Note: the PDK is modified. The flow below ran on IHP SG13G2 with a modified .lib file, in which the cells' delays, pin capacitances and power were randomly rescaled. The results are therefore not those of the original IHP SG13G2. The other PDK files (.lef, .gds, wire RC) are unchanged.

**src/rtl/ts_frame_scheduler.sv**
```systemverilog
// rtl/ts_frame_scheduler.sv - round-robin TS channel to BB-frame data-field scheduler (SYNCD enabled by TS_SCHED_SYNCD_EN)
module ts_frame_scheduler #(
    parameter int N_CH = 2,
    parameter int CH_W = 3
) (
    input  logic                RST,
    input  logic                DCLK_IN,
    input  logic                FRAME_REQ,
    input  logic [15:0]         DFL,
    input  logic                NM_or_HEM,
    input  logic [N_CH-1:0]     SYNC_FOUND,
    input  logic [N_CH-1:0]     READY,
    input  logic [N_CH-1:0]     ENA_IN,
    input  logic [8*N_CH-1:0]   DATA_IN,
    input  logic [8*N_CH-1:0]   BYTE_INDEX_IN,
    output logic [N_CH-1:0]     RD_REQ,
    output logic [7:0]          DATA_OUT,
    output logic                DVALID_OUT,
    output logic                FRAME_START,
    output logic                FRAME_END,
    output logic [CH_W-1:0]     PLP_ID,
    output logic [15:0]         SYNCD,
    output logic                BUSY,
    output logic                ERR
);

    typedef enum logic [2:0] {IDLE, SELECT, XFER, DRAIN, PAD} state_t;

    state_t          state_q, state_d;
    logic [15:0]     dfl_q, dfl_d;
    logic [15:0]     issued_q, issued_d;
    logic [15:0]     recv_q, recv_d;
    logic [CH_W-1:0] sel_q, sel_d;
    logic [CH_W-1:0] last_q, last_d;
    logic [CH_W-1:0] plp_q, plp_d;
    logic [7:0]      dout_q;
    logic            dvalid_q, fstart_q, fend_q, err_q;

    logic            sync_sel, ready_sel, ena_sel;
    logic [7:0]      data_sel;
    logic            found;
    logic [CH_W-1:0] cand;
    logic            rd_en, take_real, emit, done;

    always_comb begin
        sync_sel  = 1'b0;
        ready_sel = 1'b0;
        ena_sel   = 1'b0;
        data_sel  = 8'h00;
        for (int i = 0; i < N_CH; i++) begin
            if (sel_q == CH_W'(i)) begin
                sync_sel  = SYNC_FOUND[i];
                ready_sel = READY[i];
                ena_sel   = ENA_IN[i];
                data_sel  = DATA_IN[8*i +: 8];
            end
        end
    end

    // Round-robin: first locked channel strictly after the last one served
    always_comb begin
        found = 1'b0;
        cand  = last_q;
        for (int k = 1; k <= N_CH; k++) begin
            for (int i = 0; i < N_CH; i++) begin
                if (!found && i == (int'(last_q) + k) % N_CH && SYNC_FOUND[i]) begin
                    found = 1'b1;
                    cand  = CH_W'(i);
                end
            end
        end
    end

    always_comb begin
        state_d   = state_q;
        dfl_d     = dfl_q;
        issued_d  = issued_q;
        recv_d    = recv_q;
        sel_d     = sel_q;
        last_d    = last_q;
        plp_d     = plp_q;
        rd_en     = 1'b0;
        take_real = 1'b0;
        emit      = 1'b0;
        done      = 1'b0;
        unique case (state_q)
            IDLE: begin
                if (FRAME_REQ && DFL != 16'd0 && !fend_q) begin
                    dfl_d    = DFL;
                    issued_d = 16'd0;
                    recv_d   = 16'd0;
                    state_d  = SELECT;
                end
            end
            SELECT: begin
                if (found) begin
                    sel_d   = cand;
                    plp_d   = cand;
                    state_d = XFER;
                end
            end
            XFER: begin
                if (!sync_sel) begin
                    state_d = PAD;
                end else begin
                    rd_en = ready_sel && (issued_q < dfl_q);
                    if (rd_en) issued_d = issued_q + 16'd1;
                    if (issued_d == dfl_q) state_d = DRAIN;
                end
            end
            DRAIN: begin
                if (!sync_sel) state_d = PAD;
            end
            PAD: ;
            default: state_d = IDLE;
        endcase

        // A byte already in flight when sync drops is still delivered before padding
        if (state_q == XFER || state_q == DRAIN || state_q == PAD) begin
            take_real = ena_sel;
            emit      = ena_sel || (state_q == PAD);
        end
        if (emit) begin
            recv_d = recv_q + 16'd1;
            if (recv_d == dfl_q) begin
                done    = 1'b1;
                state_d = IDLE;
                last_d  = sel_q;
            end
        end
    end

    always_comb begin
        RD_REQ = '0;
        for (int i = 0; i < N_CH; i++) begin
            if (rd_en && sel_q == CH_W'(i)) RD_REQ[i] = 1'b1;
        end
    end

    always_ff @(posedge DCLK_IN or negedge RST) begin
        if (!RST) begin
            state_q  <= IDLE;
            dfl_q    <= 16'd0;
            issued_q <= 16'd0;
            recv_q   <= 16'd0;
            sel_q    <= '0;
            last_q   <= CH_W'(N_CH - 1);
            plp_q    <= '0;
            dout_q   <= 8'h00;
            dvalid_q <= 1'b0;
            fstart_q <= 1'b0;
            fend_q   <= 1'b0;
            err_q    <= 1'b0;
        end else begin
            state_q  <= state_d;
            dfl_q    <= dfl_d;
            issued_q <= issued_d;
            recv_q   <= recv_d;
            sel_q    <= sel_d;
            last_q   <= last_d;
            plp_q    <= plp_d;
            dout_q   <= take_real ? data_sel : 8'h00;
            dvalid_q <= emit;
            fstart_q <= emit && (recv_q == 16'd0);
            fend_q   <= done;
            err_q    <= done && (state_q == PAD);
        end
    end

`ifdef TS_SCHED_SYNCD_EN
    logic [7:0]  bidx_sel;
    logic [15:0] acc_q, acc_d, syncd_q, sd_final;
    logic        hit;

    always_comb begin
        bidx_sel = 8'h00;
        for (int i = 0; i < N_CH; i++) begin
            if (sel_q == CH_W'(i)) bidx_sel = BYTE_INDEX_IN[8*i +: 8];
        end
    end

    // 16'hFFFF doubles as "no packet start seen yet"; recv never reaches it here
    always_comb begin
        acc_d    = acc_q;
        hit      = take_real && (bidx_sel == (NM_or_HEM ? 8'd2 : 8'd1)) && (acc_q == 16'hFFFF);
        if (state_q == IDLE) acc_d = 16'hFFFF;
        if (hit) acc_d = recv_q;
        sd_final = hit ? recv_q : acc_q;
    end

    always_ff @(posedge DCLK_IN or negedge RST) begin
        if (!RST) begin
            acc_q   <= 16'hFFFF;
            syncd_q <= 16'hFFFF;
        end else begin
            acc_q <= acc_d;
            if (done) syncd_q <= sd_final;
        end
    end

    assign SYNCD = syncd_q;
`else
    logic unused_syncd_inputs;
    assign unused_syncd_inputs = ^{NM_or_HEM, BYTE_INDEX_IN};
    assign SYNCD = 16'hFFFF;
`endif

    assign DATA_OUT    = dout_q;
    assign DVALID_OUT  = dvalid_q;
    assign FRAME_START = fstart_q;
    assign FRAME_END   = fend_q;
    assign ERR         = err_q;
    assign PLP_ID      = plp_q;
    assign BUSY        = (state_q != IDLE) || fend_q;

endmodule

```
**config.mk**
```make
export PLATFORM = ihp-sg13g2
export DESIGN_NAME = ts_frame_scheduler
export DESIGN_NICKNAME = d
export VERILOG_FILES = /design/src/rtl/ts_frame_scheduler.sv
export SDC_FILE = /design/constraint.sdc
export NUM_CORES = 1
export LEC_CHECK = 0
export BUFFER_PORTS_ARGS = -buffer_cell sg13g2_buf_2
export CAP_MARGIN = 20
export CORE_MARGIN = 22
export CORE_UTILIZATION = 35
export DETAILED_ROUTE_END_ITERATION = 12
export LIB_FILES = /design/modified/sg13g2_stdcell_typ_1p20V_25C.lib
export PLACE_DENSITY = 0.66
export SYNTH_ARGS = -nofsm -noshare
export SYNTH_HDL_FRONTEND = slang
export SYNTH_SLANG_ARGS = --single-unit
```
**constraint.sdc**
```tcl
create_clock -name DCLK_IN -period 2.61 [get_ports DCLK_IN]
set_input_delay 0.1305 -clock DCLK_IN [delete_from_list [all_inputs] [get_ports DCLK_IN]]
set_output_delay 0.1305 -clock DCLK_IN [all_outputs]
set_load 0.02 [all_outputs]
```
**ihp-sg13g2_excerpts/config.mk**
```make
# Excerpt of ihp-sg13g2/config.mk
# The design's config.mk overrides what is set with ?=.
export DONT_USE_CELLS += \
sg13g2_lgcp_1 \
sg13g2_sighold \
sg13g2_slgcp_1 \
sg13g2_dfrbp_2
export IO_PLACER_V ?= Metal2
export IO_PLACER_H ?= Metal3
export MIN_ROUTING_LAYER    ?= Metal2
export MAX_ROUTING_LAYER    ?= Metal5
```
**ihp-sg13g2_excerpts/tech.lef**
```lef
# Excerpt of ihp-sg13g2/lef/sg13g2_tech.lef
LAYER Metal2
  TYPE ROUTING ;
  DIRECTION VERTICAL ;
  PITCH 0.48 ;
  WIDTH 0.20 ;
END Metal2
LAYER Metal3
  TYPE ROUTING ;
  DIRECTION HORIZONTAL ;
  PITCH 0.42 ;
  WIDTH 0.20 ;
END Metal3
LAYER Metal4
  TYPE ROUTING ;
  DIRECTION VERTICAL ;
  PITCH 0.48 ;
  WIDTH 0.20 ;
END Metal4
LAYER Metal5
  TYPE ROUTING ;
  DIRECTION HORIZONTAL ;
  PITCH 0.42 ;
  WIDTH 0.20 ;
END Metal5
# Excerpt of ihp-sg13g2/lef/sg13g2_stdcell.lef
SITE CoreSite
  CLASS CORE ;
  SIZE 0.48 BY 3.78 ;
END CoreSite
```
**ihp-sg13g2_excerpts/setRC.tcl**
```tcl
# Excerpt of ihp-sg13g2/setRC.tcl
# Resistance in kohm and capacitance in pF, per um of wire. Final timing uses extracted values instead.
set_layer_rc -layer Metal2 -resistance 2.53519E-03 -capacitance 1.69121E-04
set_layer_rc -layer Metal3 -resistance 1.54329E-03 -capacitance 1.82832E-04
set_layer_rc -layer Metal4 -resistance 6.31424E-04 -capacitance 1.66454E-04
set_layer_rc -layer Metal5 -resistance 6.84051E-04 -capacitance 8.57431E-05
set_wire_rc -signal -resistance 2.07259E-03 -capacitance 1.73072E-04
set_wire_rc -clock -resistance 2.48603E-03 -capacitance 1.44812E-04
```
**ihp-sg13g2_excerpts/modified/cells.lib**
```liberty
/* modified .lib: these are not the original PDK's values */
/* An excerpt, not the whole library; the values are the modified ones that the flow read. Cells:
   for some kinds of gate, the type with the most total area after synthesis of the first run. Some
   cells of the worst setup path after layout of the first run are included. Delay tables are given
   for some arcs of that path, cut to the rows and columns near its slews and loads. Of an arc's
   conditions, only those that set its delay on the path are kept. The other tables are samples, cut
   to their first index points. Everything else is left out. */
/* /design/modified/sg13g2_stdcell_typ_1p20V_25C.lib (modified) */
library (sg13g2_stdcell_typ_1p20V_25C) {
  delay_model : table_lookup;
  capacitive_load_unit (1,pf);
  leakage_power_unit : "1pW";
  time_unit : "1ns";
  voltage_unit : "1V";
  nom_voltage : 1.2;
  power_lut_template (POWER_7x7ds1) {
    variable_1 : input_transition_time;
    variable_2 : total_output_net_capacitance;
  }
  lu_table_template (TIMING_DELAY_7x7ds1) {
    variable_1 : input_net_transition;
    variable_2 : total_output_net_capacitance;
  }
  power_lut_template (passive_POWER_7x1ds1) {
    variable_1 : input_transition_time;
  }
  cell (sg13g2_a21o_1) {
    area : 12.7008;
    pin (X) {
      direction : "output";
      function : "((A1*A2)+B1)";
      timing () {
        related_pin : "A1";
        timing_sense : positive_unate;
        timing_type : combinational;
        when : "!B1";
        cell_fall (TIMING_DELAY_7x7ds1) {
          index_1 ("0.0186, 0.0966, 0.174, 0.3294");
          index_2 ("0.001, 0.0234");
          values ( \
            "0.134366, 0.227278", \
            "0.177994, 0.271896", \
            "0.207324, 0.303798", \
            "0.250031, 0.351845" \
          );
        }
      }
    }
    pin (A1) {
      direction : "input";
      capacitance : 0.00279911;
      rise_capacitance : 0.00279128;
      fall_capacitance : 0.00280695;
    }
    pin (A2) {
      direction : "input";
      capacitance : 0.00289156;
      rise_capacitance : 0.00293693;
      fall_capacitance : 0.00284618;
    }
    pin (B1) {
      direction : "input";
      capacitance : 0.00271058;
      rise_capacitance : 0.00277684;
      fall_capacitance : 0.00264433;
    }
  }
  cell (sg13g2_a21oi_1) {
    area : 9.072;
    cell_leakage_power : 111.043;
    pin (Y) {
      direction : "output";
      function : "!((A1*A2)+B1)";
    }
    pin (A1) {
      direction : "input";
      capacitance : 0.00310434;
      rise_capacitance : 0.0030755;
      fall_capacitance : 0.00313318;
    }
    pin (A2) {
      direction : "input";
      capacitance : 0.00314097;
      rise_capacitance : 0.00318869;
      fall_capacitance : 0.00309325;
    }
    pin (B1) {
      direction : "input";
      capacitance : 0.00296464;
      rise_capacitance : 0.00303726;
      fall_capacitance : 0.00289202;
    }
  }
  cell (sg13g2_and2_1) {
    area : 9.072;
    cell_leakage_power : 110.088;
    pin (X) {
      direction : "output";
      function : "(A*B)";
      timing () {
        related_pin : "A";
        timing_sense : positive_unate;
        timing_type : combinational;
        cell_rise (TIMING_DELAY_7x7ds1) {
          index_1 ("0.0186, 0.0966, 0.174");
          index_2 ("0.001, 0.0234");
          values ( \
            "0.0623196, 0.126977", \
            "0.092578, 0.15815", \
            "0.112434, 0.178783" \
          );
        }
      }
    }
    pin (A) {
      direction : "input";
      capacitance : 0.00244086;
      rise_capacitance : 0.0024426;
      fall_capacitance : 0.00243911;
    }
    pin (B) {
      direction : "input";
      capacitance : 0.00243468;
      rise_capacitance : 0.00248592;
      fall_capacitance : 0.00238343;
    }
  }
  cell (sg13g2_buf_1) {
    area : 7.2576;
    cell_leakage_power : 58.468;
    pin (X) {
      direction : "output";
      function : "A";
    }
    pin (A) {
      direction : "input";
      capacitance : 0.00262553;
      rise_capacitance : 0.00265957;
      fall_capacitance : 0.0025915;
    }
  }
  cell (sg13g2_buf_2) {
    area : 9.072;
    pin (X) {
      direction : "output";
      function : "A";
      timing () {
        related_pin : "A";
        timing_sense : positive_unate;
        timing_type : combinational;
        cell_fall (TIMING_DELAY_7x7ds1) {
          index_1 ("0.0186, 0.0966, 0.174");
          index_2 ("0.001, 0.0468, 0.078");
          values ( \
            "0.0708153, 0.142179, 0.182939", \
            "0.112901, 0.185773, 0.226632", \
            "0.140571, 0.215652, 0.256688" \
          );
        }
      }
    }
    pin (A) {
      direction : "input";
      capacitance : 0.00303834;
      rise_capacitance : 0.00308908;
      fall_capacitance : 0.0029876;
    }
  }
  cell (sg13g2_dfrbpq_1) {
    area : 48.9888;
    cell_leakage_power : 280.784;
    pin (Q) {
      direction : "output";
      function : "IQ";
      timing () {
        related_pin : "CLK";
        timing_sense : non_unate;
        timing_type : rising_edge;
        cell_rise (TIMING_DELAY_7x7ds1) {
          index_1 ("0.0186, 0.0966");
          index_2 ("0.0234, 0.039");
          values ( \
            "0.292454, 0.349631", \
            "0.342807, 0.400137" \
          );
        }
      }
    }
    pin (CLK) {
      direction : "input";
      capacitance : 0.00252041;
      rise_capacitance : 0.00270211;
      fall_capacitance : 0.00230842;
      internal_power () {
        rise_power (passive_POWER_7x1ds1) {
          index_1 ("0.0186, 0.0966");
          values ( \
            "0.013919, 0.0134322" \
          );
        }
      }
    }
    pin (D) {
      direction : "input";
      capacitance : 0.00129185;
      rise_capacitance : 0.00128267;
      fall_capacitance : 0.00130105;
    }
    pin (RESET_B) {
      direction : "input";
      capacitance : 0.00462886;
      rise_capacitance : 0.0046379;
      fall_capacitance : 0.00462133;
    }
    ff (IQ,IQN) {
      clear : "RESET_B'";
      clocked_on : "CLK";
      next_state : "D";
    }
  }
  cell (sg13g2_inv_1) {
    area : 5.4432;
    cell_leakage_power : 37.8019;
    pin (Y) {
      direction : "output";
      function : "!(A)";
      timing () {
        related_pin : "A";
        timing_sense : negative_unate;
        timing_type : combinational;
        cell_rise (TIMING_DELAY_7x7ds1) {
          index_1 ("0.0186, 0.0966, 0.174");
          index_2 ("0.001, 0.0234, 0.039");
          values ( \
            "0.0302301, 0.124798, 0.188361", \
            "0.0585551, 0.187247, 0.253343", \
            "0.0727052, 0.236714, 0.310518" \
          );
        }
      }
    }
    pin (A) {
      direction : "input";
      capacitance : 0.00232263;
      rise_capacitance : 0.00236455;
      fall_capacitance : 0.00228073;
    }
  }
  cell (sg13g2_mux2_1) {
    area : 18.144;
    cell_leakage_power : 253.729;
    pin (X) {
      direction : "output";
      function : "(!S*A0)+(S*A1)";
      timing () {
        related_pin : "S";
        timing_sense : negative_unate;
        timing_type : combinational;
        when : "(A0 * !A1)";
        cell_rise (TIMING_DELAY_7x7ds1) {
          index_1 ("0.0186, 0.0966");
          index_2 ("0.001, 0.0234");
          values ( \
            "0.107473, 0.171868", \
            "0.138443, 0.202934" \
          );
        }
      }
      internal_power () {
        related_pin : "S";
        rise_power (POWER_7x7ds1) {
          index_1 ("0.0186, 0.0966");
          index_2 ("0.001, 0.0234");
          values ( \
            "0.00980291, 0.010214", \
            "0.00970426, 0.0100945" \
          );
        }
      }
    }
    pin (A0) {
      direction : "input";
      capacitance : 0.00289177;
      rise_capacitance : 0.00293593;
      fall_capacitance : 0.0028476;
    }
    pin (A1) {
      direction : "input";
      capacitance : 0.00299999;
      rise_capacitance : 0.00304398;
      fall_capacitance : 0.00295601;
    }
    pin (S) {
      direction : "input";
      capacitance : 0.00525232;
      rise_capacitance : 0.00530045;
      fall_capacitance : 0.00520419;
    }
  }
  cell (sg13g2_nand2_1) {
    area : 7.2576;
    cell_leakage_power : 56.0595;
    pin (Y) {
      direction : "output";
      function : "!(A*B)";
    }
    pin (A) {
      direction : "input";
      capacitance : 0.00265506;
      rise_capacitance : 0.00269343;
      fall_capacitance : 0.00261668;
    }
    pin (B) {
      direction : "input";
      capacitance : 0.00273987;
      rise_capacitance : 0.00284835;
      fall_capacitance : 0.00263138;
    }
  }
  cell (sg13g2_nand4_1) {
    area : 10.8864;
    pin (Y) {
      direction : "output";
      function : "!(A*B*C*D)";
      timing () {
        related_pin : "D";
        timing_sense : negative_unate;
        timing_type : combinational;
        cell_fall (TIMING_DELAY_7x7ds1) {
          index_1 ("0.0186, 0.0966");
          index_2 ("0.001, 0.0234");
          values ( \
            "0.108673, 0.341766", \
            "0.14252, 0.37988" \
          );
        }
      }
    }
    pin (A) {
      direction : "input";
      capacitance : 0.00264135;
      rise_capacitance : 0.00267027;
      fall_capacitance : 0.00261241;
    }
    pin (B) {
      direction : "input";
      capacitance : 0.00276951;
      rise_capacitance : 0.00285842;
      fall_capacitance : 0.00268059;
    }
    pin (C) {
      direction : "input";
      capacitance : 0.00278674;
      rise_capacitance : 0.00288735;
      fall_capacitance : 0.00268614;
    }
    pin (D) {
      direction : "input";
      capacitance : 0.00275939;
      rise_capacitance : 0.00287157;
      fall_capacitance : 0.00264723;
    }
  }
  cell (sg13g2_nor2_1) {
    area : 7.2576;
    cell_leakage_power : 53.071;
    pin (Y) {
      direction : "output";
      function : "!(A+B)";
    }
    pin (A) {
      direction : "input";
      capacitance : 0.00340556;
      rise_capacitance : 0.00337364;
      fall_capacitance : 0.00343748;
    }
    pin (B) {
      direction : "input";
      capacitance : 0.00326935;
      rise_capacitance : 0.0033519;
      fall_capacitance : 0.00318678;
    }
  }
  cell (sg13g2_nor3_1) {
    area : 9.072;
    pin (Y) {
      direction : "output";
      function : "!(A+B+C)";
      timing () {
        related_pin : "C";
        timing_sense : negative_unate;
        timing_type : combinational;
        cell_fall (TIMING_DELAY_7x7ds1) {
          index_1 ("0.174, 0.3294, 0.6408");
          index_2 ("0.001, 0.0234, 0.039");
          values ( \
            "0.058016, 0.149173, 0.190453", \
            "0.0729424, 0.198753, 0.252081", \
            "0.091301, 0.270789, 0.343692" \
          );
        }
      }
    }
    pin (A) {
      direction : "input";
      capacitance : 0.0033723;
      rise_capacitance : 0.00332655;
      fall_capacitance : 0.00341804;
    }
    pin (B) {
      direction : "input";
      capacitance : 0.00338493;
      rise_capacitance : 0.00337417;
      fall_capacitance : 0.00339571;
    }
    pin (C) {
      direction : "input";
      capacitance : 0.00324661;
      rise_capacitance : 0.00333332;
      fall_capacitance : 0.0031599;
    }
  }
  cell (sg13g2_o21ai_1) {
    area : 9.072;
    cell_leakage_power : 122.841;
    pin (Y) {
      direction : "output";
      function : "!((A1+A2)*B1)";
      timing () {
        related_pin : "B1";
        timing_sense : negative_unate;
        timing_type : combinational;
        when : "(!A1 * A2)";
        cell_rise (TIMING_DELAY_7x7ds1) {
          index_1 ("0.0186, 0.0966");
          index_2 ("0.001, 0.0234, 0.039");
          values ( \
            "0.0382685, 0.15164, 0.22798", \
            "0.0729883, 0.214994, 0.292994" \
          );
        }
      }
      internal_power () {
        related_pin : "B1";
        rise_power (POWER_7x7ds1) {
          index_1 ("0.0186, 0.0966");
          index_2 ("0.001, 0.0234");
          values ( \
            "0.00182971, 0.00238457", \
            "0.00166401, 0.00212956" \
          );
        }
      }
    }
    pin (A1) {
      direction : "input";
      capacitance : 0.0032704;
      rise_capacitance : 0.00336025;
      fall_capacitance : 0.00318055;
    }
    pin (A2) {
      direction : "input";
      capacitance : 0.00324038;
      rise_capacitance : 0.00342171;
      fall_capacitance : 0.00305905;
    }
    pin (B1) {
      direction : "input";
      capacitance : 0.00311334;
      rise_capacitance : 0.00320063;
      fall_capacitance : 0.00302605;
    }
  }
  cell (sg13g2_or4_1) {
    area : 14.5152;
    cell_leakage_power : 60.8134;
    pin (X) {
      direction : "output";
      function : "(A+B+C+D)";
      timing () {
        related_pin : "D";
        timing_sense : positive_unate;
        timing_type : combinational;
        cell_fall (TIMING_DELAY_7x7ds1) {
          index_1 ("0.0186, 0.0966");
          index_2 ("0.0234, 0.039");
          values ( \
            "0.245634, 0.290882", \
            "0.273944, 0.318781" \
          );
        }
      }
    }
    pin (A) {
      direction : "input";
      capacitance : 0.00269136;
      rise_capacitance : 0.00270506;
      fall_capacitance : 0.00267767;
    }
    pin (B) {
      direction : "input";
      capacitance : 0.00259704;
      rise_capacitance : 0.00263354;
      fall_capacitance : 0.00256054;
    }
    pin (C) {
      direction : "input";
      capacitance : 0.00256297;
      rise_capacitance : 0.00261598;
      fall_capacitance : 0.00250996;
    }
    pin (D) {
      direction : "input";
      capacitance : 0.00247758;
      rise_capacitance : 0.00258603;
      fall_capacitance : 0.00236913;
    }
  }
  cell (sg13g2_tiehi) {
    area : 7.2576;
    cell_leakage_power : 31.3557;
    pin (L_HI) {
      direction : "output";
      function : "1";
    }
  }
  cell (sg13g2_xor2_1) {
    area : 14.5152;
    cell_leakage_power : 97.953;
    pin (X) {
      direction : "output";
      function : "(A^B)";
      timing () {
        related_pin : "A";
        timing_sense : positive_unate;
        timing_type : combinational;
        when : "!B";
        cell_rise (TIMING_DELAY_7x7ds1) {
          index_1 ("0.0186, 0.0966, 0.174");
          index_2 ("0.001, 0.0234");
          values ( \
            "0.0998512, 0.28584", \
            "0.151096, 0.336142", \
            "0.185721, 0.369889" \
          );
        }
      }
    }
    pin (A) {
      direction : "input";
      capacitance : 0.00517074;
      rise_capacitance : 0.00523229;
      fall_capacitance : 0.00510919;
    }
    pin (B) {
      direction : "input";
      capacitance : 0.00462205;
      rise_capacitance : 0.00469509;
      fall_capacitance : 0.00454901;
    }
  }
}
```
Results with the modified .lib:
; The excerpt's cells in the synthesized netlist of the first run
[synth_cells_by_type]
columns = lib_cell, count, total_area_um2
row1 = dfrbpq_1, 67, 3282.2
row2 = o21ai_1, 62, 562.5
row3 = mux2_1, 24, 435.5
row4 = a21oi_1, 43, 390.1
row5 = nor2_1, 50, 362.9
row6 = buf_1, 45, 326.6
row7 = nor3_1, 30, 272.2
row8 = xor2_1, 16, 232.2
row9 = nand2_1, 29, 210.5
row10 = a21o_1, 12, 152.4
row11 = inv_1, 26, 141.5
row12 = and2_1, 14, 127.0
row13 = buf_2, 9, 81.6
row14 = nand4_1, 7, 76.2
row15 = or4_1, 4, 58.1
row16 = tiehi, 1, 7.3
row17 = types not in the excerpt (21), 134, 1576.4
row18 = all cells, 573, 8295.1

; Worst setup path after layout of the first run, arc by arc
; With extracted wires. A load is pins plus wire; the timer also models wire resistance, so a delay can differ from the table's value at that load.
[layout_launch]
path_type = reg2reg
launch_clk_at_ns = 0.3692
[layout_path_arcs]
columns = lib_cell, arc, edges, input_wire_delay_ns, in_slew_ns, fanout, output_load_pF, cell_delay_ns
row1 = dfrbpq_1, CLK -> Q, rise -> rise, 0.0000, 0.0347, 6, 0.0294, 0.3245
row2 = xor2_1, A -> X, rise -> rise, 0.0005, 0.1646, 3, 0.0159, 0.3037
row3 = nor3_1, C -> Y, rise -> fall, 0.0001, 0.2302, 2, 0.0092, 0.1013
row4 = o21ai_1, B1 -> Y, fall -> rise, 0.0000, 0.0709, 1, 0.0043, 0.0810
row5 = nand3_1, B -> Y, rise -> fall, 0.0000, 0.1190, 2, 0.0088, 0.1781
row6 = buf_2, A -> X, fall -> fall, 0.0001, 0.1497, 4, 0.0156, 0.1555
row7 = or4_1, D -> X, fall -> fall, 0.0001, 0.0460, 5, 0.0253, 0.2609
row8 = a21o_1, A1 -> X, fall -> fall, 0.0003, 0.1209, 2, 0.0109, 0.2290
row9 = mux2_1, S -> X, fall -> rise, 0.0001, 0.0758, 1, 0.0068, 0.1469
row10 = nand4_1, D -> Y, rise -> fall, 0.0001, 0.0454, 1, 0.0063, 0.1758
row11 = or4_1, C -> X, fall -> fall, 0.0001, 0.1576, 1, 0.0077, 0.2538
row12 = a21oi_1, A2 -> Y, fall -> rise, 0.0001, 0.0612, 1, 0.0028, 0.1188
[layout_capture]
arrival_ns = 2.7000
required_ns = 2.8057
setup_slack_ns = 0.1057

Results with the modified .lib:
==> impl_summary.txt, run 1 <==
----------------------------------------------------
[Finish]
  Nets ... 736
  Share of post-route cells with drive strength above 1 ... 13.4%
  Most frequent cells in the layout ... dfrbpq_1 (67), buf_1 (63), o21ai_1 (62), buf_2 (62), nor2_1 (50)
  Count of placed standard cells in the final layout, fillers left out ... 689
  Number of fillers in the final layout ... 1,404
  Ant. Diodes ... 0
  P&R area growth vs syn ... 19.9%
  Most common library cell in the layout ignoring fill and taps ... dfrbpq_1

[Timing]
  Final Slew Violations ... 0
  Final critical path time including I/O delays and setup ... 2.50 ns
  Total setup violations reported at the end of the flow ... 0
  WHS ... between 0.02 and 0.025 ns
  Post-route clock skew ... about 0.0035 ns
  Worst slew margin relative to its limit ... 75.9%
  Number of max-fanout violations in the final report ... 1
  Final Hold Viols ... 0
  Period utilisation layout ... 96.0%
  Slew of the pin with the lowest slew margin ... 0.604 ns
  Worst-case setup margin in the final layout ... 0.106 ns
  Highest attainable clock frequency ... roughly 400 MHz

[Clock tree]
  CTS tree ... done
  Clock edge transition at the registers on the reported setup and hold paths ... 0.04 ns
  Clock tree root buffer cell ... buf_8
  Worst-Skew Late Latency ... 0.37 ns
  Number of buffers inserted during clock tree synthesis ... 17
  Clock Path Buffers ... 2
  Number of levels in the clock H-tree ... 4
  Clock tree sinks ... 67

[Floorplan]
  Row count ... 40
  Tap cell instance count ... 0
  Area enclosed by the die boundary ... 0.0392 sq mm
  Core area ... 0.0232 sq mm
  Die outline height ... roughly 200 um
  IO Pins ... 92
  Chip width ... slightly below 200 um
  Starting density of the core ... 35.7%

[Yosys]
  Syn avg cell area ... between 10 and 15 sq um
  Count of unique library cells instantiated by Yosys ... 37
  Post-synthesis share of cell area spent on and, or, nand and nor gates ... 26.1%
  Dominant combinational cell family by area after synthesis ... simple AND/OR/NAND/NOR gates
  Share of the synthesized area in compound gates (AO/OA/AOI/OAI) ... between 10% and 20%
  Synth area leaders ... dfrbpq_1 (40%), o21ai_1 (6.8%), mux2_1 (5.2%)
  Synthesized instance count ... roughly 570
  Number of flip-flops and latches in the synthesized netlist ... 67
  Mapped cell area ... 0.00830 sq mm
  Xor-xnor portion of the synthesized cell area ... 4.55%
  Total number of yosys warnings ... 1
  Most area-hungry cell type in the Yosys netlist ... dfrbpq_1
  Area share of the leading cell type in the synthesized netlist ... 39.6%
  Sequential share of the synthesized area ... 39.6%
  Multiplexer share of the synthesized area ... 5.25%

[Detailed routing]
  Iteration-0 DRC count of the detailed router ... 320
  Number of routed nets with antenna violations ... 0
  Top sig layer ... Metal4
  Post-detailed-route via-to-cell ratio ... 6.24
  Detailed-routing wirelength on Metal2 ... 10.5 mm
  Residual DRC count ... 0
  Metal4 routed wirelength ... 819 um
  Post-detailed-routing wire length ... 18.2 mm
  Vias ... 4,297
  Number of search-and-repair iterations in the first detailed-routing pass ... 4
  Sum of Metal3 wire segment lengths after detailed routing ... about 7.0 mm
  Detail-routed net length per standard cell ... 26.5 um

[Critical path]
  Path depth of the worst reg2reg path ... 11
  Endpoint required time on the critical path ... 2.81 ns
  Highest net fanout along the worst path ... 6
  Data arrival time of the critical path ... 2.70 ns
  Crit path kind ... flop to flop
  CP endpoint kind ... flop
  Nature of the critical path startpoint ... flop

[Power]
  Leakage power figure ... 496 nW
  Pwr Density ... 525 mW/mm^2
  Max VDD drop ... 9520 uV

[Flow run]
  Max capacitance violation total ... 0

[Global route]
  Number of antenna violations at the first check in global routing ... 0
  Global-route usage over all layers ... 6.15%
  Vias in the first global route ... 4,067
  First-pass GRT wire length ... around 28 mm
  Global-route congestion overflow total ... 0
  Pin count of the biggest net entering global routing ... 17

[Placed design]
  Routability-driven placement congestion ratio ... 0.517
  Hpwl dp ... 14.1 mm
  Post-Place Setup Slack ... 0.0285 ns
  IO buf count ... between 50 and 60
  Placed insts ... 630

[Run status]
  Violated checks ... fanout limit
  Status ... finished with violations

[Worst hold path]
  Hold Path Cell Cnt ... 3
  Worst hold-check path type ... primary input to flop

----------------------------------------------------
==> layer usage <==
metal | global-route usage, % | vias to the layer above
Metal1 | - | 2220
Metal2 | 16.9 | 1963
Metal3 | 8.67 | 114
Metal4 | 0 | 0
Metal5 | 0 | -
==> cell families after synthesis <==
kind of cell | Yosys count
and+or+nand+nor | 235
AOI/OAI and AO/OA | 131
buffers and inverters | 89
DFF | 67
xor gates and xnor gates | 26
muxes | 24
other | 1
==> worst paths after layout <==
| kind | startpoint | endpoint | slack (ns) |
|---|---|---|---|
| setup / recovery | issued_q[14]$_DFFE_PN0P_ | state_q[0]$_DFF_PN0_ | 0.11 |
| hold / removal | DATA_IN[8] | DATA_OUT[0]$_DFF_PN0_ | 0.02 |
| setup reg to reg | issued_q[14]$_DFFE_PN0P_ | state_q[0]$_DFF_PN0_ | 0.11 |
| hold reg to reg | PLP_ID[1]$_DFFE_PN0P_ | PLP_ID[1]$_DFFE_PN0P_ | 0.43 |
| max in group asynchronous | RST | dfl_q[0]$_DFFE_PN0P_ | 1.79 |
| min in group asynchronous | RST | recv_q[14]$_DFFE_PN0P_ | 0.06 |
==> layout make-up <==
type,count,area (sq um),area share [%]
inverters,26,142,1.42
multi-input cells,416,4280,43.0
repair buffers,134,1280,12.9
flip-flops and latches,67,3280,33.0
tie cells,16,116,1.17
clock buffers,30,844,8.49
==> timing repair <==
item | in CTS | in global routing
hold endpoints to repair | 20 | 1
pin swaps | 1 | 7
gates resized for setup | 2 | 6
hold buffers | 20 | 1
setup endpoints to repair | 3 | 6
setup buffers | 2 | 6
==> critical path, cell delays in order (launching register included) <==
cell	delay, ns
dfrbpq_1	0.32
xor2_1	0.30
nor3_1	0.10
o21ai_1	0.08
nand3_1	0.18
buf_2	0.16
or4_1	0.26
a21o_1	0.23
mux2_1	0.15
nand4_1	0.18
or4_1	0.25
a21oi_1	0.12
==> Yosys cell counts (all sizes together) <==
library cell	instances
nand2	30
or4	4
nor4	18
nor3	31
tiehi	1
buf	63
dfrbpq	67
xnor2	10
nor2b	29
nand2b	12
a221oi	4
xor2	16
mux2	24
and3	5
or2	4
a21o	12
nand4	7
and4	4
inv	26
nor2	50
nand3b	2
a21oi	44
and2	14
nand3	22
a22oi	9
o21ai	62
or3	3
==> state kept, by name, indices dropped and copies added (netlist names) <==
signal,cells
state_q,3
PLP_ID,3
FRAME_END,1
issued_q,16
DATA_OUT,8
DVALID_OUT,1
recv_q,16
last_q,1
ERR,1
dfl_q,16
FRAME_START,1
==> metrics by stage <==
step,total power [mW],instance area [sq um],TNS [ns],util (%)
after floorplan,3.43,8400,0,-
final,5.22,9940,0,42.8
after CTS,5.20,9850,0,42.4
after global placement,3.71,8660,0,37.3
after detailed placement,3.76,8660,0,37.3
after global routing,5.46,9940,-0.0507,42.8
==> power by group <==
part	total [mW]	switching (mW)	internal [mW]
sequential	2.29	0.164	2.13
combinational	1.52	0.787	0.731
clock	1.41	0.396	1.01
total	5.22	1.35	3.87
(Power assumes the default switching activity.)
==> run 2, diff against run 1 <==
--- a/config.mk
+++ b/config.mk
@@ -12,6 +12,7 @@
 export DETAILED_ROUTE_END_ITERATION = 12
 export LIB_FILES = /design/modified/sg13g2_stdcell_typ_1p20V_25C.lib
 export PLACE_DENSITY = 0.66
+export REMOVE_ABC_BUFFERS = 1
 export SYNTH_ARGS = -nofsm -noshare
 export SYNTH_HDL_FRONTEND = slang
 export SYNTH_SLANG_ARGS = --single-unit
Results with the modified .lib:
==> run 2 against run 1 <==
  * The flow still finishes with violations (fanout limit)
  * Critical endpoint unchanged
  * Power about the same
  * Die area is the same
  * Global-route usage hardly changed
  * Worst setup slack better by 0.038 ns
==> impl_summary.txt, run 2 (synthesized netlist as in run 1, its figures left out) <==
----------------------------------------------------
[Run status]
  Status ... finished with violations
  Violated checks ... fanout limit

[Timing]
  Highest attainable clock frequency ... 405 MHz
  Period utilisation layout ... a little over nine tenths
  Worst slew margin relative to its limit ... 73.5%
  Final critical path time including I/O delays and setup ... 2.47 ns
  Final Hold Viols ... 0
  Slew of the pin with the lowest slew margin ... 0.665 ns
  Worst-case setup margin in the final layout ... 0.144 ns
  Final Slew Violations ... 0
  Final-layout setup total negative slack ... 0 ns
  Post-route clock skew ... 0.00987 ns
  Number of max-fanout violations in the final report ... 1
  WHS ... 0.0201 ns
  Total setup violations reported at the end of the flow ... 0

[Detailed routing]
  Iteration-0 DRC count of the detailed router ... 330
  Post-detailed-route via-to-cell ratio ... 6.16
  Number of routed nets with antenna violations ... 0
  Vias ... between 4,000 and 5,000
  Number of search-and-repair iterations in the first detailed-routing pass ... 4
  Post-detailed-routing wire length ... 17.9 mm
  Residual DRC count ... 0
  Detail-routed net length per standard cell ... between 20 and 30 um

[Flow run]
  Max capacitance violation total ... 0

[Critical path]
  Nature of the critical path startpoint ... flop
  Path depth of the worst reg2reg path ... 11
  Crit path kind ... flop to flop
  R2r endpoint ... state_q[0]$_DFF_PN0_
  Setup slack on the worst flop-to-flop path ... 0.14 ns
  Endpoint required time on the critical path ... about 2.8 ns
  Reg2Reg Launch Point ... dfl_q[14]$_DFFE_PN0P_
  Highest net fanout along the worst path ... 5
  CP endpoint kind ... flop
  Data arrival time of the critical path ... 2.67 ns

[Finish]
  Number of fillers in the final layout ... 1,426
  Utilization of the core after routing ... between 40% and 50%
  Most common library cell in the layout ignoring fill and taps ... dfrbpq_1
  P&R area growth vs syn ... 19.7%
  Largest regs ... dfl_q x16, issued_q x16, recv_q x16
  Share of post-route cells with drive strength above 1 ... about an eighth
  Nets ... approximately 740
  Most frequent cells in the layout ... dfrbpq_1 (67), o21ai_1 (62), buf_2 (61)
  Final design instance area without fill ... 0.00993 sq mm
  Combined area of the multi-input logic cells ... 0.00425 sq mm
  Ant. Diodes ... 0
  Area of all sequential standard cells ... ~0.0033 sq mm

[Power]
  Max VDD drop ... 5430 uV
  Leakage power figure ... between 400 and 500 nW
  Pwr Density ... 525 mW/mm^2

[Placed design]
  Routability-driven placement congestion ratio ... approximately 0.55
  Cell area after placement ... 0.00868 sq mm
  IO buf count ... 58
  Hpwl dp ... 14.1 mm
  Post-Place Setup Slack ... 0.103 ns

[Floorplan]
  Tap cell instance count ... 0
  Starting density of the core ... 35.7%
  Die outline height ... ~200 um
  Chip width ... 198 um
  Core area ... ~0.023 sq mm
  Area enclosed by the die boundary ... 0.0392 sq mm
  Row count ... 40
  IO Pins ... 92

[Worst hold path]
  Hold wc startpoint ... DATA_IN[10]
  Hold Path Cell Cnt ... 3
  End point of the most critical hold path ... DATA_OUT[2]$_DFF_PN0_
  Worst hold-check path type ... primary input to flop

[Clock tree]
  CTS tree ... done
  Number of buffers inserted during clock tree synthesis ... 17
  Number of levels in the clock H-tree ... 4
  Clock tree root buffer cell ... buf_8
  Clock Path Buffers ... 2
  Worst-Skew Late Latency ... 0.38 ns
  Clock tree sinks ... 67
  Clock edge transition at the registers on the reported setup and hold paths ... 0.04 ns

[Global route]
  Global-route usage over all layers ... roughly 6.2%
  Vias in the first global route ... 4,219
  Pin count of the biggest net entering global routing ... 17
  Number of antenna violations at the first check in global routing ... 0
  Global-route congestion overflow total ... 0
  First-pass GRT wire length ... 27.8 mm

----------------------------------------------------
[run 2: changes by cell type in the layout (fill, tap and decap cells not counted), sizes merged]
cell,delta
buf,-3
dlygate4sd3,+2
[run 2: final cells by class]
type                    instances  area share, %
multi-input cells             416           42.8
flip-flops and latches         67           33.0
repair buffers                133           13.1
tie cells                      16           1.17
inverters                      26           1.42
clock buffers                  30           8.49
[run 2: how the worst max path moves through the flow]
stage	startpoint	endpoint	slack, ns	cells past startpoint
CTS	PLP_ID[0]$_DFFE_PN0P_	RD_REQ[1]	0.08	11
global route	dfl_q[14]$_DFFE_PN0P_	state_q[0]$_DFF_PN0_	-0.02	11
finish	dfl_q[14]$_DFFE_PN0P_	state_q[0]$_DFF_PN0_	0.14	11
detailed placement	dfl_q[14]$_DFFE_PN0P_	state_q[0]$_DFF_PN0_	0.10	10
global placement	dfl_q[14]$_DFFE_PN0P_	state_q[0]$_DFF_PN0_	0.19	10
floorplan	PLP_ID[0]$_DFFE_PN0P_	recv_q[2]$_DFFE_PN0P_	-0.02	7
[run 2: through the flow]
step           total power [mW]  instances
3_5_place_dp               3.76        633
2_1_floorplan              3.35        525
4_1_cts                    5.22        686
3_3_place_gp               3.72        633
5_1_grt                    5.45        688
6_report                   5.22        688
[run 2: power by group]
part	internal, mW	total (mW)	switching, mW
logic	0.728	1.51	0.782
clock network	1.01	1.42	0.404
registers	2.13	2.29	0.160
[run 2: metal layers]
| layer | routed length [um] | share of wire (%) | vias to the layer above | track usage, % |
|---|---|---|---|---|
| Metal5 | 0 | 0 | - | 0 |
| Metal2 | 9220 | 52 | 1925 | 15.1 |
| Metal1 | - | - | 2222 | - |
| Metal4 | 471 | 2.6 | 0 | 0 |
| Metal3 | 8200 | 46 | 94 | 10.2 |
[run 2: worst max-delay path: stages, from the launching register on]
cell	delay (ns)
dfrbpq_1	0.29
nand2b_1	0.16
o21ai_1	0.14
nor4_2	0.20
nand3_1	0.18
buf_4	0.15
or4_1	0.30
a21oi_1	0.25
mux2_1	0.16
nand4_1	0.12
or4_1	0.22
a21oi_1	0.11
[run 2: timing repair]
item,4_1_cts,5_1_grt
hold buffers,23,0
pin swaps,0,1
resized for setup,1,3
hold endpoints to repair,24,0
setup endpoints to repair,1,5
setup buffers,0,2
cloned,0,0
==> run 3, diff against run 2 <==
--- a/config.mk
+++ b/config.mk
@@ -5,13 +5,14 @@
 export SDC_FILE = /design/constraint.sdc
 export NUM_CORES = 1
 export LEC_CHECK = 0
+export ABC_AREA = 1
 export BUFFER_PORTS_ARGS = -buffer_cell sg13g2_buf_2
 export CAP_MARGIN = 20
 export CORE_MARGIN = 22
 export CORE_UTILIZATION = 35
 export DETAILED_ROUTE_END_ITERATION = 12
 export LIB_FILES = /design/modified/sg13g2_stdcell_typ_1p20V_25C.lib
-export PLACE_DENSITY = 0.66
+export PLACE_DENSITY = 0.67
 export REMOVE_ABC_BUFFERS = 1
 export SYNTH_ARGS = -nofsm -noshare
 export SYNTH_HDL_FRONTEND = slang
==> constraint.sdc (replaced) <==
create_clock -name DCLK_IN -period 2.7 [get_ports DCLK_IN]
set_input_delay 0.135 -clock DCLK_IN [delete_from_list [all_inputs] [get_ports DCLK_IN]]
set_output_delay 0.135 -clock DCLK_IN [all_outputs]
set_load 0.02 [all_outputs]
Results with the modified .lib:
==> run 3 against run 2 <==
  * The run ends with fanout limit, setup timing unresolved
  * Worst setup slack worse by 0.18 ns
  * Utilization up 4.4 points
  * Sequential share of layout area up 0.18 points
  * Critical endpoint unchanged
  * Critical path depth up 21
  * Clock power down 4%
  * Count of clock-buffer cells in the layout unchanged
  * Synthesized cell count down 0.52%
==> impl_summary.txt, run 3 <==
----------------------------------------------------
[Run status]
  Status ... finished with violations
  Violated checks ... fanout limit, setup timing

[Timing]
  Total setup violations reported at the end of the flow ... 1
  Final Hold Viols ... 0
  Number of max-fanout violations in the final report ... 1
  Final-layout setup total negative slack ... -0.0391 ns
  Post-route clock skew ... 0.00332 ns
  RSZ-0062 raised after global routing ... yes
  Final Slew Violations ... 0
  Worst slew margin relative to its limit ... 82.0%
  Highest attainable clock frequency ... 365 MHz
  Worst-case setup margin in the final layout ... -0.0391 ns
  Slew of the pin with the lowest slew margin ... roughly 0.45 ns
  Final critical path time including I/O delays and setup ... 2.74 ns
  Period utilisation layout ... 101%

[Finish]
  Count of placed standard cells in the final layout, fillers left out ... 758
  P&R area growth vs syn ... 31.9%
  Share of post-route cells with drive strength above 1 ... 21.4%
  Most frequent cells in the layout ... nor2_1 (115), buf_1 (105), nand2_1 (65), buf_2 (65)
  Nets ... 805
  Utilization of the core after routing ... 47.2%
  Number of fillers in the final layout ... 1,308
  Most common library cell in the layout ignoring fill and taps ... nor2_1
  Largest regs ... dfl_q x16, issued_q x16, recv_q x16
  Final design instance area without fill ... 0.00993 sq mm
  Ant. Diodes ... 0

[Critical path]
  Data arrival time of the critical path ... 2.96 ns
  Highest net fanout along the worst path ... 4
  Setup slack on the worst flop-to-flop path ... -0.04 ns
  Path depth of the worst reg2reg path ... 32
  CP endpoint kind ... flop
  Slowest CP cell ... dfrbpq_2
  CP max stage delay ... 0.28 ns
  Endpoint required time on the critical path ... 2.92 ns
  Nature of the critical path startpoint ... flop
  Reg2Reg Launch Point ... dfl_q[1]$_DFFE_PN0P_
  Crit path kind ... flop to flop
  R2r endpoint ... state_q[0]$_DFF_PN0_
  Cell type with the highest occurrence count on the critical path ... nor2b_2

[Worst hold path]
  Hold wc startpoint ... DFL[0]
  Worst hold-check path type ... primary input to flop
  End point of the most critical hold path ... dfl_q[0]$_DFFE_PN0P_
  Hold Path Cell Cnt ... 3

[Global route]
  Vias in the first global route ... 4,249
  Number of antenna violations at the first check in global routing ... 0
  Global-route usage over all layers ... approximately 6.5%
  First-pass GRT wire length ... 27.0 mm
  Pin count of the biggest net entering global routing ... 17
  Grt Metal2 use ... 17.2%
  Global-route congestion overflow total ... 0
  Metal3 global-route usage ... 9.49%
  GR Util Metal4 ... less than 1%
  Busiest layer in global routing ... Metal2

[Detailed routing]
  Post-detailed-route via-to-cell ratio ... around 5.6
  Number of search-and-repair iterations in the first detailed-routing pass ... 4
  Number of routed nets with antenna violations ... 0
  Vias ... around 4,300
  Iteration-0 DRC count of the detailed router ... about 220
  Detail-routed net length per standard cell ... 23.0 um
  Residual DRC count ... 0
  Post-detailed-routing wire length ... 17.4 mm

[Yosys]
  Synth area leaders ... dfrbpq_1 (44%), nor2_1 (12%), nand2_1 (7.2%)
  Number of flip-flops and latches in the synthesized netlist ... 67
  Synthesized instance count ... 570
  Most instantiated cells after synthesis ... nor2_1 (124), nand2_1 (75), dfrbpq_1 (67)
  Most common cell in the synthesized netlist ... nor2_1
  Most area-hungry cell type in the Yosys netlist ... dfrbpq_1
  Sequential share of the synthesized area ... 43.6%
  Total number of yosys warnings ... 1
  Syn avg cell area ... approximately 13 sq um
  Post-synth top flop ... dfrbpq_1
  Mapped cell area ... between 0.007 and 0.008 sq mm
  Count of unique library cells instantiated by Yosys ... 33
  Area share of the leading cell type in the synthesized netlist ... 43.6%

[Clock tree]
  Clock edge transition at the registers on the reported setup and hold paths ... 0.03 ns
  Number of buffers inserted during clock tree synthesis ... 17
  Number of levels in the clock H-tree ... 4
  Clock tree sinks ... 67
  Clock tree root buffer cell ... buf_8
  Worst-Skew Late Latency ... between 0.3 and 0.4 ns
  CTS tree ... done
  Clock Path Buffers ... 2

[Floorplan]
  Core area ... 0.0210 sq mm
  IO Pins ... 92
  Row count ... 38
  Die outline height ... 191 um
  Starting density of the core ... 35.8%
  Area enclosed by the die boundary ... 0.0363 sq mm
  Tap cell instance count ... 0
  Chip width ... 191 um

[Power]
  Pwr Density ... 474 mW/mm^2
  Post-layout total power ... 4.71 mW
  Max VDD drop ... between 8000 and 9000 uV
  Leakage power figure ... 408 nW

[Placed design]
  Cell area after placement ... 0.00860 sq mm
  Hpwl dp ... 14.1 mm
  IO buf count ... 58
  Placed insts ... approximately 700
  Routability-driven placement congestion ratio ... 0.526

[Flow run]
  Max capacitance violation total ... 0

----------------------------------------------------
==> run 3: kinds of logic after synthesis <==
group                     Yosys count  synth area share (%)
muxes                               3                 0.723
DFF                                67                  43.6
xor gates and xnor gates           17                  3.28
other                               1                0.0964
buffers and inverters             101                  8.73
and+or+nand+nor                   310                  34.4
AOI/OAI and AO/OA                  71                  9.15
==> run 3: report_power, final <==
part	switching (mW)	internal, mW
combinational	0.685	0.540
sequential	0.0871	2.04
clock	0.383	0.977
==> run 3: timing repair <==
| action | in CTS | in global routing |
|---|---|---|
| pin swaps | 5 | 15 |
| endpoints found under the setup margin | 9 | 15 |
| resized for setup | 16 | 33 |
| setup buffers | 9 | 7 |
| hold buffers | 12 | 0 |
| endpoints found under the hold margin | 12 | 0 |
==> run 3: metal layers <==
metal	vias up	wire length, um
Metal5	-	0
Metal4	0	764
Metal3	117	6950
Metal2	1934	9710
Metal1	2227	-
==> run 3: area by class of cell <==
type	instances	area, sq um	share of cell area (%)
clock buffer	30	844	8.50
inverter	74	464	4.68
multi-input combinational	401	3740	37.6
sequential	67	3300	33.2
tie	16	116	1.17
timing repair buffer	170	1470	14.8
==> run 3: how the worst max path moves through the flow <==
stage	endpoint	cells past startpoint	slack (ns)	startpoint
final	state_q[0]$_DFF_PN0_	32	-0.04	dfl_q[1]$_DFFE_PN0P_
after global routing	state_q[0]$_DFF_PN0_	29	-0.27	dfl_q[1]$_DFFE_PN0P_
after CTS	state_q[0]$_DFF_PN0_	29	-0.02	dfl_q[1]$_DFFE_PN0P_
after detailed placement	last_q[0]$_DFFE_PN1P_	20	-0.15	recv_q[1]$_DFFE_PN0P_
after global placement	state_q[0]$_DFF_PN0_	34	-0.06	dfl_q[1]$_DFFE_PN0P_
after floorplan	state_q[0]$_DFF_PN0_	15	-0.13	PLP_ID[0]$_DFFE_PN0P_
==> run 3: critical path: cells and delay by family (launching register included) <==
family                 cells  cell delay, ns
and+or+nand+nor           28            1.84
buffers and inverters      4            0.45
DFF                        1            0.28
==> run 3: stage by stage <==
step	hold slack, ns	setup slack [ns]
2_1_floorplan	0.263	-0.126
3_3_place_gp	0.358	-0.0573
3_5_place_dp	0.359	-0.147
4_1_cts	0.00788	-0.0225
5_1_grt	0.0142	-0.274
6_report	0.0242	-0.0391
